===== config.mk =====
export PLATFORM = asap7
export DESIGN_NAME = i2c_target_regs
export DESIGN_NICKNAME = d
export VERILOG_FILES = /design/src/rtl/i2c_pkg.sv /design/src/rtl/i2c_line_sync.sv /design/src/rtl/i2c_target_regs.sv
export SDC_FILE = /design/constraint.sdc
export NUM_CORES = 1
export LEC_CHECK = 0
export ABC_AREA = 1
export ABC_CLOCK_PERIOD_IN_PS = 270
export CORE_UTILIZATION = 35
export CORNER = BC
export CTS_CLUSTER_DIAMETER = 20
export DETAILED_ROUTE_END_ITERATION = 10
export DONT_BUFFER_PORTS = 1
export PLACE_DENSITY = 0.53
export SLEW_MARGIN = 20
export SYNTH_ARGS = -nofsm -noshare
export SYNTH_HDL_FRONTEND = slang
export SYNTH_HIERARCHICAL = 1
export SYNTH_MINIMUM_KEEP_SIZE = 0
export SYNTH_SLANG_ARGS = --single-unit

===== constraint.sdc =====
# times in ps, capacitances in fF
create_clock -name clk_clk -period 270 [get_ports clk_clk]
set_clock_uncertainty 20 [all_clocks]
set_input_delay 13.5 -clock clk_clk [delete_from_list [all_inputs] [get_ports clk_clk]]
set_output_delay 13.5 -clock clk_clk [all_outputs]
set_load 2 [all_outputs]

===== src/rtl/i2c_pkg.sv =====
// rtl/i2c_pkg.sv - shared types and constants for the I2C register target
package i2c_pkg;

    typedef enum logic [3:0] {
        ST_IDLE,
        ST_ADDR,
        ST_ADDR_ACK,
        ST_PTR,
        ST_PTR_ACK,
        ST_WR,
        ST_WR_ACK,
        ST_RD,
        ST_RD_ACK
    } state_t;

    typedef enum logic [1:0] {
        COND_NONE  = 2'd0,
        COND_START = 2'd1,
        COND_STOP  = 2'd2
    } cond_t;

    localparam int                   BIT_CNT_W     = 4;
    localparam logic [BIT_CNT_W-1:0] BITS_PER_BYTE = 4'd8;

endpackage


===== src/rtl/i2c_line_sync.sv =====
// rtl/i2c_line_sync.sv - SCL/SDA synchronizer with edge and START/STOP detection
module i2c_line_sync
    import i2c_pkg::*;
#(
    parameter int SYNC_STAGES = 2
) (
    input  logic  clk,
    input  logic  rst_n,
    input  logic  scl_in,
    input  logic  sda_in,
    input  logic  drive_sda,
    output logic  sda,
    output logic  scl_rise,
    output logic  scl_fall,
    output cond_t cond
);

    logic [SYNC_STAGES-1:0] scl_sync_q, scl_sync_d;
    logic [SYNC_STAGES-1:0] sda_sync_q, sda_sync_d;
    logic                   scl_prev_q, scl_prev_d;
    logic                   sda_prev_q, sda_prev_d;
    logic                   scl;

    assign scl = scl_sync_q[SYNC_STAGES-1];
    assign sda = sda_sync_q[SYNC_STAGES-1];

    always_comb begin
        scl_sync_d = {scl_sync_q[SYNC_STAGES-2:0], scl_in};
        sda_sync_d = {sda_sync_q[SYNC_STAGES-2:0], sda_in};
        scl_prev_d = scl;
        sda_prev_d = sda;
        scl_rise   = scl & ~scl_prev_q;
        scl_fall   = ~scl & scl_prev_q;
        cond       = COND_NONE;
        // Our own SDA drive never counts as a bus condition.
        if (!drive_sda && scl && scl_prev_q) begin
            if (sda_prev_q && !sda) begin
                cond = COND_START;
            end else if (!sda_prev_q && sda) begin
                cond = COND_STOP;
            end
        end
    end

    // Idle bus level is high on both lines.
    always_ff @(posedge clk or negedge rst_n) begin
        if (!rst_n) begin
            scl_sync_q <= '1;
            sda_sync_q <= '1;
            scl_prev_q <= 1'b1;
            sda_prev_q <= 1'b1;
        end else begin
            scl_sync_q <= scl_sync_d;
            sda_sync_q <= sda_sync_d;
            scl_prev_q <= scl_prev_d;
            sda_prev_q <= sda_prev_d;
        end
    end

endmodule


===== src/rtl/i2c_target_regs.sv =====
// rtl/i2c_target_regs.sv - I2C target exposing an auto-incrementing byte register port
module i2c_target_regs
    import i2c_pkg::*;
#(
    parameter logic [6:0] TARGET_ADDR = 7'h42,
    parameter int         ADDR_W      = 8,
    parameter int         SYNC_STAGES = 2
) (
    input  logic              clk_clk,
    input  logic              reset_reset_n,
    input  logic              scl_in,
    input  logic              sda_in,
    output logic              sda_oe,
    output logic [ADDR_W-1:0] reg_addr,
    output logic              reg_wr_en,
    output logic [7:0]        reg_wdata,
    output logic              reg_rd_en,
    input  logic [7:0]        reg_rdata,
    output logic              busy
);

    logic  sda, scl_rise, scl_fall;
    cond_t cond;

    state_t               state_q, state_d;
    logic [BIT_CNT_W-1:0] cnt_q, cnt_d;
    logic [7:0]           rx_q, rx_d, tx_q, tx_d, wdata_q, wdata_d;
    logic [ADDR_W-1:0]    addr_q, addr_d;
    logic                 rw_q, rw_d, sda_oe_q, sda_oe_d, busy_q, busy_d;
    logic                 wr_en_q, wr_en_d, rd_en_q, rd_en_d, cap_q, cap_d;

    i2c_line_sync #(.SYNC_STAGES(SYNC_STAGES)) u_line_sync (
        .clk       (clk_clk),
        .rst_n     (reset_reset_n),
        .scl_in    (scl_in),
        .sda_in    (sda_in),
        .drive_sda (sda_oe_q),
        .sda       (sda),
        .scl_rise  (scl_rise),
        .scl_fall  (scl_fall),
        .cond      (cond)
    );

    always_comb begin
        state_d  = state_q;
        cnt_d    = cnt_q;
        rx_d     = rx_q;
        tx_d     = tx_q;
        rw_d     = rw_q;
        sda_oe_d = sda_oe_q;
        addr_d   = addr_q;
        wdata_d  = wdata_q;
        busy_d   = busy_q;
        wr_en_d  = 1'b0;
        rd_en_d  = 1'b0;
        cap_d    = rd_en_q;
        if (wr_en_q) addr_d = addr_q + ADDR_W'(1);
        if (cap_q)   tx_d   = reg_rdata;

        if (cond == COND_STOP) begin
            state_d  = ST_IDLE;
            sda_oe_d = 1'b0;
            busy_d   = 1'b0;
        end else if (cond == COND_START) begin
            state_d  = ST_ADDR;
            cnt_d    = '0;
            sda_oe_d = 1'b0;
            busy_d   = 1'b0;
        end else begin
            case (state_q)
                ST_ADDR, ST_PTR, ST_WR: begin
                    if (scl_rise) begin
                        rx_d  = {rx_q[6:0], sda};
                        cnt_d = cnt_q + 1'b1;
                    end else if (scl_fall && cnt_q == BITS_PER_BYTE) begin
                        cnt_d    = '0;
                        sda_oe_d = 1'b1;
                        if (state_q == ST_ADDR) begin
                            if (rx_q[7:1] == TARGET_ADDR) begin
                                state_d = ST_ADDR_ACK;
                                rw_d    = rx_q[0];
                                busy_d  = 1'b1;
                            end else begin
                                state_d  = ST_IDLE;
                                sda_oe_d = 1'b0;
                            end
                        end else if (state_q == ST_PTR) begin
                            addr_d  = ADDR_W'(rx_q);
                            state_d = ST_PTR_ACK;
                        end else begin
                            wdata_d = rx_q;
                            wr_en_d = 1'b1;
                            state_d = ST_WR_ACK;
                        end
                    end
                end
                ST_ADDR_ACK: begin
                    // Fetch the first read byte during the ACK slot so it is ready at the fall.
                    if (scl_rise && rw_q) begin
                        rd_en_d = 1'b1;
                    end else if (scl_fall) begin
                        if (rw_q) begin
                            state_d  = ST_RD;
                            sda_oe_d = ~tx_q[7];
                            tx_d     = {tx_q[6:0], 1'b0};
                            cnt_d    = 4'd1;
                        end else begin
                            state_d  = ST_PTR;
                            sda_oe_d = 1'b0;
                            cnt_d    = '0;
                        end
                    end
                end
                ST_PTR_ACK, ST_WR_ACK: begin
                    if (scl_fall) begin
                        state_d  = ST_WR;
                        sda_oe_d = 1'b0;
                        cnt_d    = '0;
                    end
                end
                ST_RD: begin
                    // cnt_q counts bits already driven onto SDA.
                    if (scl_fall) begin
                        if (cnt_q == BITS_PER_BYTE) begin
                            state_d  = ST_RD_ACK;
                            sda_oe_d = 1'b0;
                        end else begin
                            sda_oe_d = ~tx_q[7];
                            tx_d     = {tx_q[6:0], 1'b0};
                            cnt_d    = cnt_q + 1'b1;
                        end
                    end
                end
                ST_RD_ACK: begin
                    if (scl_rise) begin
                        if (!sda) begin
                            addr_d  = addr_q + ADDR_W'(1);
                            rd_en_d = 1'b1;
                            cnt_d   = '0;
                            state_d = ST_RD;
                        end else begin
                            state_d  = ST_IDLE;
                            sda_oe_d = 1'b0;
                        end
                    end
                end
                default: ;
            endcase
        end
    end

    always_ff @(posedge clk_clk or negedge reset_reset_n) begin
        if (!reset_reset_n) begin
            state_q  <= ST_IDLE;
            cnt_q    <= '0;
            rx_q     <= '0;
            tx_q     <= '0;
            rw_q     <= 1'b0;
            sda_oe_q <= 1'b0;
            addr_q   <= '0;
            wdata_q  <= '0;
            busy_q   <= 1'b0;
            wr_en_q  <= 1'b0;
            rd_en_q  <= 1'b0;
            cap_q    <= 1'b0;
        end else begin
            state_q  <= state_d;
            cnt_q    <= cnt_d;
            rx_q     <= rx_d;
            tx_q     <= tx_d;
            rw_q     <= rw_d;
            sda_oe_q <= sda_oe_d;
            addr_q   <= addr_d;
            wdata_q  <= wdata_d;
            busy_q   <= busy_d;
            wr_en_q  <= wr_en_d;
            rd_en_q  <= rd_en_d;
            cap_q    <= cap_d;
        end
    end

    assign sda_oe    = sda_oe_q;
    assign reg_addr  = addr_q;
    assign reg_wr_en = wr_en_q;
    assign reg_wdata = wdata_q;
    assign reg_rd_en = rd_en_q;
    assign busy      = busy_q;

endmodule


# Yosys cells after proc, flatten, opt, wreduce, memory -nomap -nowiden
# Index checks and enable logic that the tools add are counted.
[op_classes]
n_mux = 85
n_addsub = 2
bitwise = 10
reduce_logical = 24
eq_ne = 30
[ops]
columns = ["operator", "n"]
rows = [
  ["$mux W8", 17],
  ["$mux W4", 21],
  ["$pmux W4 S5", 2],
  ["$ne A4 B4 Y1 const B", 9],
  ["$mux W1", 34],
  ["$pmux W8 S2", 2],
  ["$ne A3 B3 Y1 const B", 7],
  ["$reduce_and A9 Y1", 2],
  ["$eq A4 B3 Y1 const B", 4],
  ["$reduce_and A7 Y1", 2],
  ["$reduce_bool A3 Y1", 4],
  ["$mux W2", 5],
  ["$reduce_and A10 Y1", 1],
  ["$add A8 B1 Y8 const B", 1],
  ["$eq A4 B2 Y1 const B", 2],
  ["$eq A4 B4 Y1 const B", 2],
  ["$not A1 Y1", 8],
  ["$eq A7 B7 Y1 const B", 1],
  ["$reduce_bool A7 Y1", 1],
  ["$logic_and A1 B1 Y1", 6],
  ["$mux W3", 2],
  ["$reduce_bool A6 Y1", 1],
  ["$pmux W1 S5", 1],
  ["$reduce_and A5 Y1", 1],
  ["other kinds (12)", 15],
]
[word_totals]
output_inout_bits = 20
word_cells = 167
ff_bits = 52
input_bits = 12

# Depth between registers and ports, before layout
# Gate-level depths: netlist of the first run.
[depth]
word_depth = 9
depth_mapped = 15
mapped_depth_nobuf = 14

# Modules after synthesis
# The synthesis of the first run kept the hierarchy.
[by_module_without_submodules]
columns = ["module", "instances", "seq_area_each_um2", "cells_each", "area_each_um2"]
rows = [
  ["i2c_target_regs", 1, 17.438, 395, 49.222],
  ["i2c_line_sync", 1, 2.274, 20, 3.412],
]

# Worst setup path before layout of the first run
# OpenSTA, ideal clock, no wires.
[synth_path]
kind = "register to register"
start = "reg sda_oe_q, in the netlist sda_oe"
end = "reg state_q[0]"
setup_ps = 15.1
arrival_time_ps = 245.7
n_path_buf = 1
required_time_ps = 234.9
path_slack_ps = -10.8
path_stages_with_launch = 15
synth_period_minus_slack_ps = 280.8
cell_sequence = "DFFASRHQNx1 -> INVx1 -> NOR2x2 -> NAND2x2 -> NOR2x1 -> INVx1 -> NAND2x1 -> NAND2x2 -> NOR2x1 -> NAND2x2 -> OAI21x1 -> AOI21x1 -> BUFx6f -> NAND3x1 -> NAND2x1"
[synth_via]
elab_chain_len = 7
elab_cells_between_ends = 18
classes_between = "eq/ne (10); mux (3); reduce/logical (5)"
[synth_lines]
columns = ["element", "line", "rtl"]
rows = [
  ["start, declared", "i2c_target_regs.sv:29", "logic rw_q, rw_d, sda_oe_q, sda_oe_d, busy_q, busy_d;"],
  ["start signal, assigned", "i2c_target_regs.sv:172", "sda_oe_q <= sda_oe_d;"],
  ["$logic_not A1 Y1 (*)", "i2c_line_sync.sv:36", "if (!drive_sda && scl && scl_prev_q) begin"],
  ["$logic_and A1 B1 Y1 (*) (2 in series)", "i2c_line_sync.sv:36", ""],
  ["$mux W2 (*)", "i2c_line_sync.sv:36", ""],
  ["net cond[0]", "i2c_target_regs.sv:23", "cond_t cond;"],
  ["$eq A2 B2 Y1 / $eq A2 B1 Y1 (equally long branches)", "i2c_target_regs.sv:60, i2c_target_regs.sv:64", ""],
  ["$ne A4 B4 Y1 (no source line) (tied with other cells)", "--", ""],
  ["$reduce_and A9 Y1 (no source line) / $mux W4 (equally long branches)", "--", ""],
  ["end signal, assigned", "i2c_target_regs.sv:167", "state_q <= state_d;"],
  ["end, declared", "i2c_target_regs.sv:25", "state_t state_q, state_d;"],
]
# The timed path passes the listed nets; every way through them passes the cells marked *.
# A chain may end at the register's enable or synchronous reset.

# Worst setup path after layout of the first run
[layout_path]
start = "reg sda_oe_q, in the netlist sda_oe"
end = "reg wdata_q[6], in the netlist reg_wdata[6]"
[layout_via]
elab_chain_len = 7
elab_cells_between_ends = 9
classes_between = "eq/ne (2); mux (1); bitwise (2); reduce/logical (4)"
[layout_lines]
columns = ["element", "line", "rtl"]
rows = [
  ["$logic_not A1 Y1 (*)", "i2c_line_sync.sv:36", ""],
  ["$logic_and A1 B1 Y1 (*) (2 in series)", "i2c_line_sync.sv:36", ""],
  ["$mux W2 (*)", "i2c_line_sync.sv:36", ""],
  ["net cond[0]", "i2c_target_regs.sv:23", ""],
  ["$eq A2 B1 Y1 / $eq A2 B2 Y1 (equally long branches)", "i2c_target_regs.sv:64, i2c_target_regs.sv:60", ""],
  ["$not A1 Y1 (no source line)", "--", ""],
  ["$reduce_and A7 Y1 (no source line) (*)", "--", ""],
  ["end signal, assigned", "i2c_target_regs.sv:174", "wdata_q <= wdata_d;"],
  ["end, declared", "i2c_target_regs.sv:27", "logic [7:0] rx_q, rx_d, tx_q, tx_d, wdata_q, wdata_d;"],
]
# Marks and branches as above.

==> summary.md, run 1 <==
| Metric | Value |
|---|---|
| Result of the run | `complete, no violations` |
| Clock sink count | `52` |
| DRC viols | `0` |
| Average routed wire per standard cell | `1.58 µm` |
| Overall track demand over capacity in global routing | `5.98%` |
| Largest buffer count on any clock path | `2` |
| Die Height | `14.3 µm` |
| Required @ worst endpoint | `283 ps` |
| Critical path class | `flop to flop` |
| Syn_area_per_cell | `0.127 µm²` |
| Number of pins exceeding their max-slew limit in the final report | `0` |
| Post-Layout Inst Area | `61.7 µm²` |
| # rows | `45` |
| Clock root cell | `BUFx4_ASAP7_75t_R` |
| Wire length the detailed router placed on M2 | `382 µm` |
| Most frequent cells in the layout | `NOR2x1_ASAP7_75t_R, INVx1_ASAP7_75t_R, NAND2x1_ASAP7_75t_R, DFFASRHQNx1_ASAP7_75t_R, TIEHIx1_ASAP7_75t_R` |
| Routed wire length on M4 | `49 µm` |
| Port Buf Inserts | `0` |
| Core region area | `148 µm²` |
| Mapped cell area | `52.6 µm²` |
| Share of the yosys chip area belonging to registers | `37.5%` |
| Die Area | `203 µm²` |
| Number of global-route vias before repair | `3,375` |
| Clock transition at the registers of the reported paths | `21 ps` |
| Vias | `3,512` |
| Synthesis-stage register bit count | `52` |
| Total setup violations reported at the end of the flow | `0` |
| Post-synthesis cell count | `415` |
| Number of primary I/O pins | `32` |
| First-pass iteration count of the detailed router | `3` |
| Maximum resistive drop on vdd | `0.00491 V` |
| CTS tree | `built` |
| Kind of end point of the critical path | `flop` |
| Part of the cycle the worst path needs | `96.6%` |
| Type of the most critical hold path | `input port to async pin` |
| M3 routed WL | `497 µm` |
| Highest net fanout along the worst path | `17` |
| Final min period | `261 ps` |
| NumNets Final | `527` |
| Transition time at the pin with the least slew margin | `137 ps` |
| Largest net degree at the start of global routing | `37` |
| CP Launch Type | `flop` |
| Share of Yosys cell area claimed by the top area cell type | `37.5%` |
| Share of the core filled with cells in the final layout | `41.6%` |
| Antenna Cells | `0` |
| DRT antenna net count | `0` |
| Share of layout cells above drive strength 1 | `22.3%` |
| Clock latency on the worst-skew pair | `45 ps` |
| Final-report hold violation count | `0` |
| Worst endpoint data arrival time | `273 ps` |
| Number of buffers created by CTS | `5` |
| Count of instances resized after the clock tree is built | `0` |
| Routed via count divided by cell count | `5.80` |
| Initial Utilization | `35.5%` |
| Wire length of the first global-routing pass | `1.59 mm` |
| Final weighted congestion of routability-driven global placement | `0.554` |
| Number of levels in the clock H-tree | `2` |
| Leakage power total | `31.0 nW` |
| Most area-consuming cells after synthesis | `DFFASRHQNx1_ASAP7_75t_R, NOR2x1_ASAP7_75t_R, NAND2x1_ASAP7_75t_R` |
| Distinct cell type count of the synthesized netlist | `30` |
| Upper clock frequency limit | `3830 MHz` |
| Final HPWL from detailed placement | `739 µm` |
| Unrepaired setup endpoints after global routing | `no` |
| Final wirelength | `956 µm` |
| Placed Instance Area | `57.8 µm²` |
| Total congestion overflow after global routing | `0` |
| Max-Slew Margin vs Limit | `57.2%` |
| Max-cap violations | `0` |
| Setup_tns | `0 ps` |
| Most common cell after layout, fill and taps aside | `NOR2x1_ASAP7_75t_R` |
| Leading area contributor after synthesis | `DFFASRHQNx1_ASAP7_75t_R` |
| DRC marker count from the first detailed-route iteration | `47` |
| Warnings from Yosys | `33` |
| PwrDens | `20,600 nW/µm²` |
| Synth-to-layout area growth | `17.2%` |
| Final worst hold slack | `2.79 ps` |
| DIE WIDTH | `14.3 µm` |
[layer usage]
metal	vias up	global-route usage [%]	share of wire, %
M1	1434	-	-
M2	1948	13.0	40
M3	105	12.7	52
M4	25	1.55	5.1
M5	0	1.67	2.7
M6	0	0	0
M7	-	0	0
[flip-flops by register name (all words and copies together) (netlist names), 2 cells and up]
name                    count
u_line_sync/sda_sync_q      2
u_line_sync/scl_sync_q      2
reg_wdata                   8
reg_addr                    8
state_q                     4
rx_q                        8
tx_q                        8
cnt_q                       4
[power by group]
group,internal [W],switching [W]
Combinational,0.000280,0.000453
Sequential,0.000298,0.0000765
Clock,0.0000684,0.0000939
Total,0.000647,0.000623
[area by class of cell]
class	count	area [µm²]
Tie cell	52	2.27
Inverter	76	3.62
Timing Repair Buffer	57	4.56
Sequential cell	52	19.7
Multi-Input combinational cell	271	28.1
Clock buffer	7	0.758
Clock inverter	1	0.0875
Tap cell	90	2.62
Fill cell	806	86.6
[cells by family (layout without fill, tap and decap cells)]
| kind of cell | Yosys count | count (layout) | synth area share [%] |
|---|---|---|---|
| other cells | 2 | 52 | 0.166 |
| buf+inv | 90 | 141 | 9.50 |
| compound gates | 103 | 103 | 20.9 |
| flops | 52 | 52 | 37.5 |
| xor+xnor | 5 | 5 | 1.52 |
| simple gates | 163 | 163 | 30.4 |
[final timing paths]
check	slack, ps	depth (start not counted)	start	end
min reg2reg	11	1	u_line_sync/scl_sync_q[0]	u_line_sync/scl_sync_q[1]
max	9	13	sda_oe	reg_wdata[6]
min	3	4	reset_reset_n	reg_addr[3]
min in group clk_clk	3	7	reg_rdata[0]	tx_q[0]
max reg2reg	9	13	sda_oe	reg_wdata[6]
max in group asynchronous	159	5	reset_reset_n	reg_wdata[0]
[worst max-delay path, stage by stage (launching register included)]
cell	delay, ps
DFFASRHQNx1_ASAP7_75t_R	48
INVx2_ASAP7_75t_R	12
NOR2x2_ASAP7_75t_R	9
NAND2x2_ASAP7_75t_R	15
NOR2x2_ASAP7_75t_R	12
INVx1_ASAP7_75t_R	12
NAND2x2_ASAP7_75t_R	11
NAND2x2_ASAP7_75t_R	16
INVx3_ASAP7_75t_R	12
AND3x1_ASAP7_75t_R	15
AND3x1_ASAP7_75t_R	14
BUFx6f_ASAP7_75t_R	18
NAND2x1_ASAP7_75t_R	11
OA21x2_ASAP7_75t_R	17
[Yosys cell counts]
master                    n
NAND2x2_ASAP7_75t_R       6
AOI211x1_ASAP7_75t_R      2
DFFASRHQNx1_ASAP7_75t_R  52
INVx3_ASAP7_75t_R         3
OR4x1_ASAP7_75t_R         1
BUFx6f_ASAP7_75t_R        4
XOR2x2_ASAP7_75t_R        4
AO21x2_ASAP7_75t_R        3
AO22x1_ASAP7_75t_R        2
OA21x2_ASAP7_75t_R        6
TIEHIx1_ASAP7_75t_R       2
NAND2x1_ASAP7_75t_R      54
BUFx4f_ASAP7_75t_R        2
AOI22x1_ASAP7_75t_R       1
XNOR2x2_ASAP7_75t_R       1
AND3x1_ASAP7_75t_R        4
AND2x2_ASAP7_75t_R        9
AO21x1_ASAP7_75t_R       40
INVx4_ASAP7_75t_R         2
BUFx2_ASAP7_75t_R         7
OAI22x1_ASAP7_75t_R       4
NOR2x1_ASAP7_75t_R       69
INVx1_ASAP7_75t_R        65
NAND3x1_ASAP7_75t_R      13
AOI21x1_ASAP7_75t_R      22
OAI21x1_ASAP7_75t_R      23
INVx2_ASAP7_75t_R         6
NOR2x2_ASAP7_75t_R        4
BUFx3_ASAP7_75t_R         1
NOR3x1_ASAP7_75t_R        3
[per-stage QoR]
stage                     setup slack [ps]  power, W  instances
after floorplan                      -2.96   0.00100        465
after global placement                12.0   0.00107        556
after detailed placement              10.9   0.00108        556
after CTS                             7.66   0.00128        605
after global routing                  1.20   0.00133        606
final                                 9.15   0.00127        606
[timing repair]
action / 4_1_cts / 5_1_grt
hold endpoints to repair: 62 / 0
setup endpoints to repair: 0 / 3
hold buffers: 41 / 0
setup buffers: 0 / 1
(Power assumes the default switching activity.)
==> run 2, diff against run 1 <==
CORE_UTILIZATION = 55   (was 35)
PLACE_DENSITY = 0.76   (was 0.53)
SETUP_SLACK_MARGIN = 40.0   (was default)
==> run 2 against run 1 <==
Against the previous run:
- setup slack gained 8.8 ps
- die area shrank 32%
- critical path depth is the same
- register-to-register slack gained 9 ps
- non-clock buffer count grew 25
- hold slack lost 1.3 ps
- flip-flop and latch count is the same
- global-route usage grew 3.5 points
- count of clock-buffer cells in the layout shrank 2
- final cell count grew 0.99%
- largest power group unchanged
- highest routed layer unchanged
==> summary.md, run 2 (synthesis results as in run 1) <==
| Metric | Value |
|---|---|
| Number of global-route vias before repair | `3,643` |
| Average routed wire per standard cell | `1.67 µm` |
| Total instance count after detailed placement | `533` |
| First-pass iteration count of the detailed router | `3` |
| Kind of end point of the critical path | `flop` |
| Clock root cell | `BUFx2_ASAP7_75t_R` |
| Result of the run | `complete, no violations` |
| Overall track demand over capacity in global routing | `9.44%` |
| Largest net degree at the start of global routing | `47` |
| Clock latency on the worst-skew pair | `46 ps` |
| Total setup violations reported at the end of the flow | `0` |
| Most common cell after layout, fill and taps aside | `NOR2x1_ASAP7_75t_R` |
| Unrepaired setup endpoints after global routing | `yes` |
| Part of the cycle the worst path needs | `93.4%` |
| Post-layout instance count excluding filler cells | `612` |
| DRC marker count from the first detailed-route iteration | `77` |
| Critical path class | `flop to flop` |
| Final-report hold violation count | `0` |
| Max-Slew Margin vs Limit | `43.9%` |
| Highest net fanout along the worst path | `5` |
| Most frequent cells in the layout | `NOR2x1_ASAP7_75t_R, INVx1_ASAP7_75t_R, BUFx2_ASAP7_75t_R, DFFASRHQNx1_ASAP7_75t_R, TIEHIx1_ASAP7_75t_R` |
| Final HPWL from detailed placement | `696 µm` |
| Slowest CP cell | `DFFASRHQNx1_ASAP7_75t_R` |
| Number of buffers created by CTS | `5` |
| Clock sink count | `52` |
| Die Area | `139 µm²` |
| CTS tree | `built` |
| Antenna Cells | `0` |
| Final worst setup slack | `17.9 ps` |
| DRC viols | `0` |
| Vias | `3,706` |
| Wire length of the first global-routing pass | `1.70 mm` |
| Transition time at the pin with the least slew margin | `180 ps` |
| Number of primary I/O pins | `32` |
| Initial Utilization | `57.3%` |
| Clock transition at the registers of the reported paths | `40 ps` |
| Die Height | `11.8 µm` |
| Cell type with the highest occurrence count on the critical path | `NAND2x2_ASAP7_75t_R` |
| Placed Instance Area | `56.9 µm²` |
| Sequential cell area | `19.7 µm²` |
| Maximum resistive drop on vdd | `0.00646 V` |
| Number of pins exceeding their max-slew limit in the final report | `0` |
| PwrDens | `20,500 nW/µm²` |
| Final min period | `252 ps` |
| Type of the most critical hold path | `input port to flop` |
| Post-Layout Inst Area | `64.8 µm²` |
| Largest buffer count on any clock path | `2` |
| Required @ worst endpoint | `280 ps` |
| Synth-to-layout area growth | `23.2%` |
| Worst slack, placed | `9.19 ps` |
| # rows | `35` |
| Max-cap violations | `0` |
| Final wirelength | `1.03 mm` |
| Upper clock frequency limit | `3970 MHz` |
| DRT antenna net count | `0` |
| Number of levels in the clock H-tree | `2` |
| Leakage power total | `34.9 nW` |
| Final weighted congestion of routability-driven global placement | `0.546` |
| Routed via count divided by cell count | `6.06` |
| Core region area | `91.9 µm²` |
| Worst endpoint data arrival time | `263 ps` |
| CP Launch Type | `flop` |
| Total congestion overflow after global routing | `0` |
| Share of layout cells above drive strength 1 | `29.3%` |
| Area taken by multi-input logic gates | `29.1 µm²` |
| Delay of the slowest cell on the worst path | `60 ps` |
| DIE WIDTH | `11.8 µm` |
| NumNets Final | `553` |
| Port Buf Inserts | `0` |
| Critical-path cell list | `NOR2x2, NAND2x2, NOR2x2, INVx2, NAND2x2, AND2x2, NAND2x2, OAI21x1, AOI21x1, BUFx3, AOI21x1, INVx2, NAND2x1` |
| # fillers | `471` |
==> run 2: cell types whose count changed in the layout (fill, tap and decap cells not counted), sizes merged <==
cell and delta:
INV +1, NOR2 +1, CKINVDC +1, BUF +23
==> run 2: power by group <==
group	switching (W)	internal, W	leakage [nW]
clock	0.000108	0.0000373	0.480
combinational	0.000501	0.000318	28.9
sequential	0.0000653	0.000298	5.55
==> run 2: final timing paths <==
path | slack [ps] | end | from | cells after the start
max | 18 | state_q[2] | u_line_sync/scl_prev_q | 13
min | 2 | tx_q[4] | reg_rdata[4] | 7
max reg2reg | 18 | state_q[2] | u_line_sync/scl_prev_q | 13
min reg2reg | 12 | cap_q | reg_rd_en | 1
max in group asynchronous | 157 | cnt_q[2] | reset_reset_n | 6
min in group asynchronous | 2 | u_line_sync/scl_prev_q | reset_reset_n | 6
==> run 2: cell type report <==
class / instances / area share, %
clock buffer: 5 / 0.562
tie: 52 / 3.51
sequential: 52 / 30.4
timing repair buffer: 82 / 11.0
inverter: 76 / 5.71
clock inverter: 3 / 0.832
multi-input combinational: 272 / 44.9
tap: 70 / 3.15
==> run 2: per-stage QoR <==
step | TNS, ps | hold slack (ps) | utilization, % | total power (W)
2_1_floorplan | -8.41 | -32.3 | - | 0.00101
3_3_place_gp | 0 | -19.7 | 62.0 | 0.00106
3_5_place_dp | 0 | -18.4 | 62.0 | 0.00107
4_1_cts | 0 | 0.624 | 69.3 | 0.00130
5_1_grt | 0 | 0.449 | 70.6 | 0.00138
6_report | 0 | 1.50 | 70.6 | 0.00133
==> run 2: worst max-delay path: cells and delay by family, from the launching register on <==
kind / cells / cell delay (ps)
and+or+nand+nor: 7 / 86
DFF: 1 / 60
buffers and inverters: 3 / 34
AOI/OAI and AO/OA: 3 / 33
==> run 2: per-layer routing <==
| layer | global-route usage [%] | vias up | routed length, µm |
|---|---|---|---|
| M6 | 0 | 0 | 0 |
| M7 | 0 | - | 0 |
| M4 | 1.87 | 22 | 73 |
| M5 | 1.79 | 0 | 20 |
| M1 | - | 1487 | - |
| M3 | 21.8 | 159 | 578 |
| M2 | 20.0 | 2038 | 352 |
==> run 2: what timing repair did <==
action | CTS | global route
gates cloned | 4 | 0
setup buffers | 15 | 3
endpoints found under the setup margin | 43 | 43
hold buffers | 43 | 6
pin swaps | 15 | 14
hold endpoints to repair | 62 | 6
resized for setup | 25 | 10
==> run 3, diff against run 2 <==
CORE_UTILIZATION = 49   (was 55)
CTS_BUF_LIST = BUFx16f_ASAP7_75t_R   (was default)
PLACE_DENSITY = 0.69   (was 0.76)
TNS_END_PERCENT = 20   (was default)
==> run 3 against run 2 <==
Against the previous run:
- non-clock buffer count down 26
- register-to-register slack gained 4 ps
- sequential power grew 3%
- setup slack gained 4.1 ps
- critical path depth stayed put
- final cell count shrank 3.6%
- critical path type unchanged
- critical endpoint is now cnt_q[1]
- highest routed layer unchanged
==> summary.md, run 3 (synthesis results as in run 1) <==
| Metric | Value |
|---|---|
| Number of buffers created by CTS | `5` |
| Maximum resistive drop on vdd | `0.00802 V` |
| Final worst setup slack | `22.0 ps` |
| Vias | `3,591` |
| Initial Utilization | `49.7%` |
| Most common cell after layout, fill and taps aside | `NOR2x1_ASAP7_75t_R` |
| Upper clock frequency limit | `4030 MHz` |
| Core region area | `106 µm²` |
| Critical-path cell list | `INVx2, NOR2x2, NAND2x2, NOR2x2, INVx2, NAND2x2, AND2x2, NAND2x2, NAND2x1, AOI21x1, BUFx3, NAND3x1, NAND2x1` |
| Area taken by multi-input logic gates | `28.5 µm²` |
| Transition time at the pin with the least slew margin | `188 ps` |
| Average routed wire per standard cell | `1.59 µm` |
| Result of the run | `complete, no violations` |
| Worst endpoint data arrival time | `247 ps` |
| Clock sink count | `52` |
| NumNets Final | `526` |
| Number of cells traversed by the worst register-to-register path | `13` |
| Worst path depth | `13` |
| Required @ worst endpoint | `269 ps` |
| Sequential cell area | `19.7 µm²` |
| First-pass iteration count of the detailed router | `3` |
| Max-cap violations | `0` |
| Final min period | `248 ps` |
| Number of pins exceeding their max-slew limit in the final report | `0` |
| Most frequent cells in the layout | `NOR2x1_ASAP7_75t_R, INVx1_ASAP7_75t_R, NAND2x1_ASAP7_75t_R, DFFASRHQNx1_ASAP7_75t_R, TIEHIx1_ASAP7_75t_R` |
| Count of cells along the worst hold path | `5` |
| Clock root cell | `BUFx16f_ASAP7_75t_R` |
| Die Height | `12.4 µm` |
| Largest net degree at the start of global routing | `53` |
| Clock latency on the worst-skew pair | `34 ps` |
| Unrepaired setup endpoints after global routing | `yes` |
| Synth-to-layout area growth | `20.1%` |
| CP Launch Type | `flop` |
| Critical path class | `flop to flop` |
| Final-report hold violation count | `0` |
| Final weighted congestion of routability-driven global placement | `0.588` |
| Leakage power total | `34.0 nW` |
| PwrDens | `23,000 nW/µm²` |
| Share of layout cells above drive strength 1 | `23.3%` |
| Highest net fanout along the worst path | `4` |
| Total setup violations reported at the end of the flow | `0` |
| DRC marker count from the first detailed-route iteration | `62` |
| Worst slack, placed | `9.98 ps` |
| Part of the cycle the worst path needs | `91.9%` |
| # fillers | `573` |
| Total instance count after detailed placement | `541` |
| Final wirelength | `937 µm` |
| Share of the core filled with cells in the final layout | `59.7%` |
| Category of cells accounting for the largest share of critical-path delay | `simple AND/OR/NAND/NOR gates` |
| Buf+Inv Stages, Crit Path | `3` |
| DIE WIDTH | `12.4 µm` |
| Post-layout instance count excluding filler cells | `590` |
| Total congestion overflow after global routing | `0` |
| Kind of end point of the critical path | `flop` |
| Overall track demand over capacity in global routing | `7.70%` |
| Port Buf Inserts | `0` |
| DRC viols | `0` |
| Wire length of the first global-routing pass | `1.54 mm` |
| Slowest CP cell | `DFFASRHQNx1_ASAP7_75t_R` |
| Antenna Cells | `0` |
| Delay of the slowest cell on the worst path | `45 ps` |
| Type of the most critical hold path | `input port to flop` |
| Number of global-route vias before repair | `3,414` |
| DRT antenna net count | `0` |
| Die Area | `153 µm²` |
| Final worst hold slack | `0.885 ps` |
| Max-Slew Margin vs Limit | `41.3%` |
| CTS tree | `built` |
| Cell type with the highest occurrence count on the critical path | `NAND2x2_ASAP7_75t_R` |
| Number of primary I/O pins | `32` |
| Final HPWL from detailed placement | `692 µm` |
| Clock transition at the registers of the reported paths | `9 ps` |
| Routed via count divided by cell count | `6.09` |
| Largest buffer count on any clock path | `2` |
| Number of levels in the clock H-tree | `2` |
| # rows | `38` |
-- run 3: report_power, final --
part           leakage, nW  internal [W]  switching, W
clock                 1.74      0.000173      0.000111
combinational         26.7      0.000319      0.000477
sequential            5.55      0.000301     0.0000724
total                 34.0      0.000792      0.000661
-- run 3: final cells by class --
class / count / area share, %
sequential: 52 / 31.2
timing repair buffer: 56 / 8.05
inverter: 76 / 5.77
clock inverter: 2 / 0.254
tie: 52 / 3.60
clock buffer: 5 / 2.54
tap: 76 / 3.51
multi-input combinational: 271 / 45.1
-- run 3: worst paths after layout --
check / startpoint / end / slack, ps
max: sda_oe / cnt_q[1] / 22
min: reg_rdata[6] / tx_q[6] / 0.9
max reg2reg: sda_oe / cnt_q[1] / 22
min reg2reg: u_line_sync/scl_sync_q[0] / u_line_sync/scl_sync_q[1] / 12
max in group asynchronous: reset_reset_n / u_line_sync/sda_sync_q[0] / 145
min in group asynchronous: reset_reset_n / reg_addr[2] / 7
-- run 3: metrics by stage --
stage / power (W) / TNS [ps] / cell area (µm²)
2_1_floorplan: 0.00100 / -8.08 / 55.1
3_3_place_gp: 0.00106 / 0 / 57.2
3_5_place_dp: 0.00107 / 0 / 57.2
4_1_cts: 0.00142 / 0 / 62.1
5_1_grt: 0.00150 / 0 / 63.2
6_report: 0.00145 / 0 / 63.2
-- run 3: worst min-delay path: stages --
cell                delay, ps
BUFx2_ASAP7_75t_R          11
NOR2x1_ASAP7_75t_R          7
AO21x1_ASAP7_75t_R         11
NOR2x1_ASAP7_75t_R          7
AO21x2_ASAP7_75t_R         14
-- run 3: routing by layer --
metal | vias to the layer above | GRT usage, % | routed length, µm
M7 | - | 0 | 0
M6 | 0 | 0 | 0
M5 | 0 | 2.04 | 25
M4 | 30 | 2.13 | 83
M3 | 169 | 15.1 | 463
M2 | 1962 | 18.5 | 364
M1 | 1430 | - | -
-- run 3: what timing repair did --
item / in CTS / in global routing
hold buffers: 27 / 0
hold endpoints to repair: 62 / 0
setup buffers: 8 / 5
endpoints found under the setup margin: 43 / 43
gates cloned: 1 / 1
resized for setup: 9 / 9
pin swaps: 7 / 7
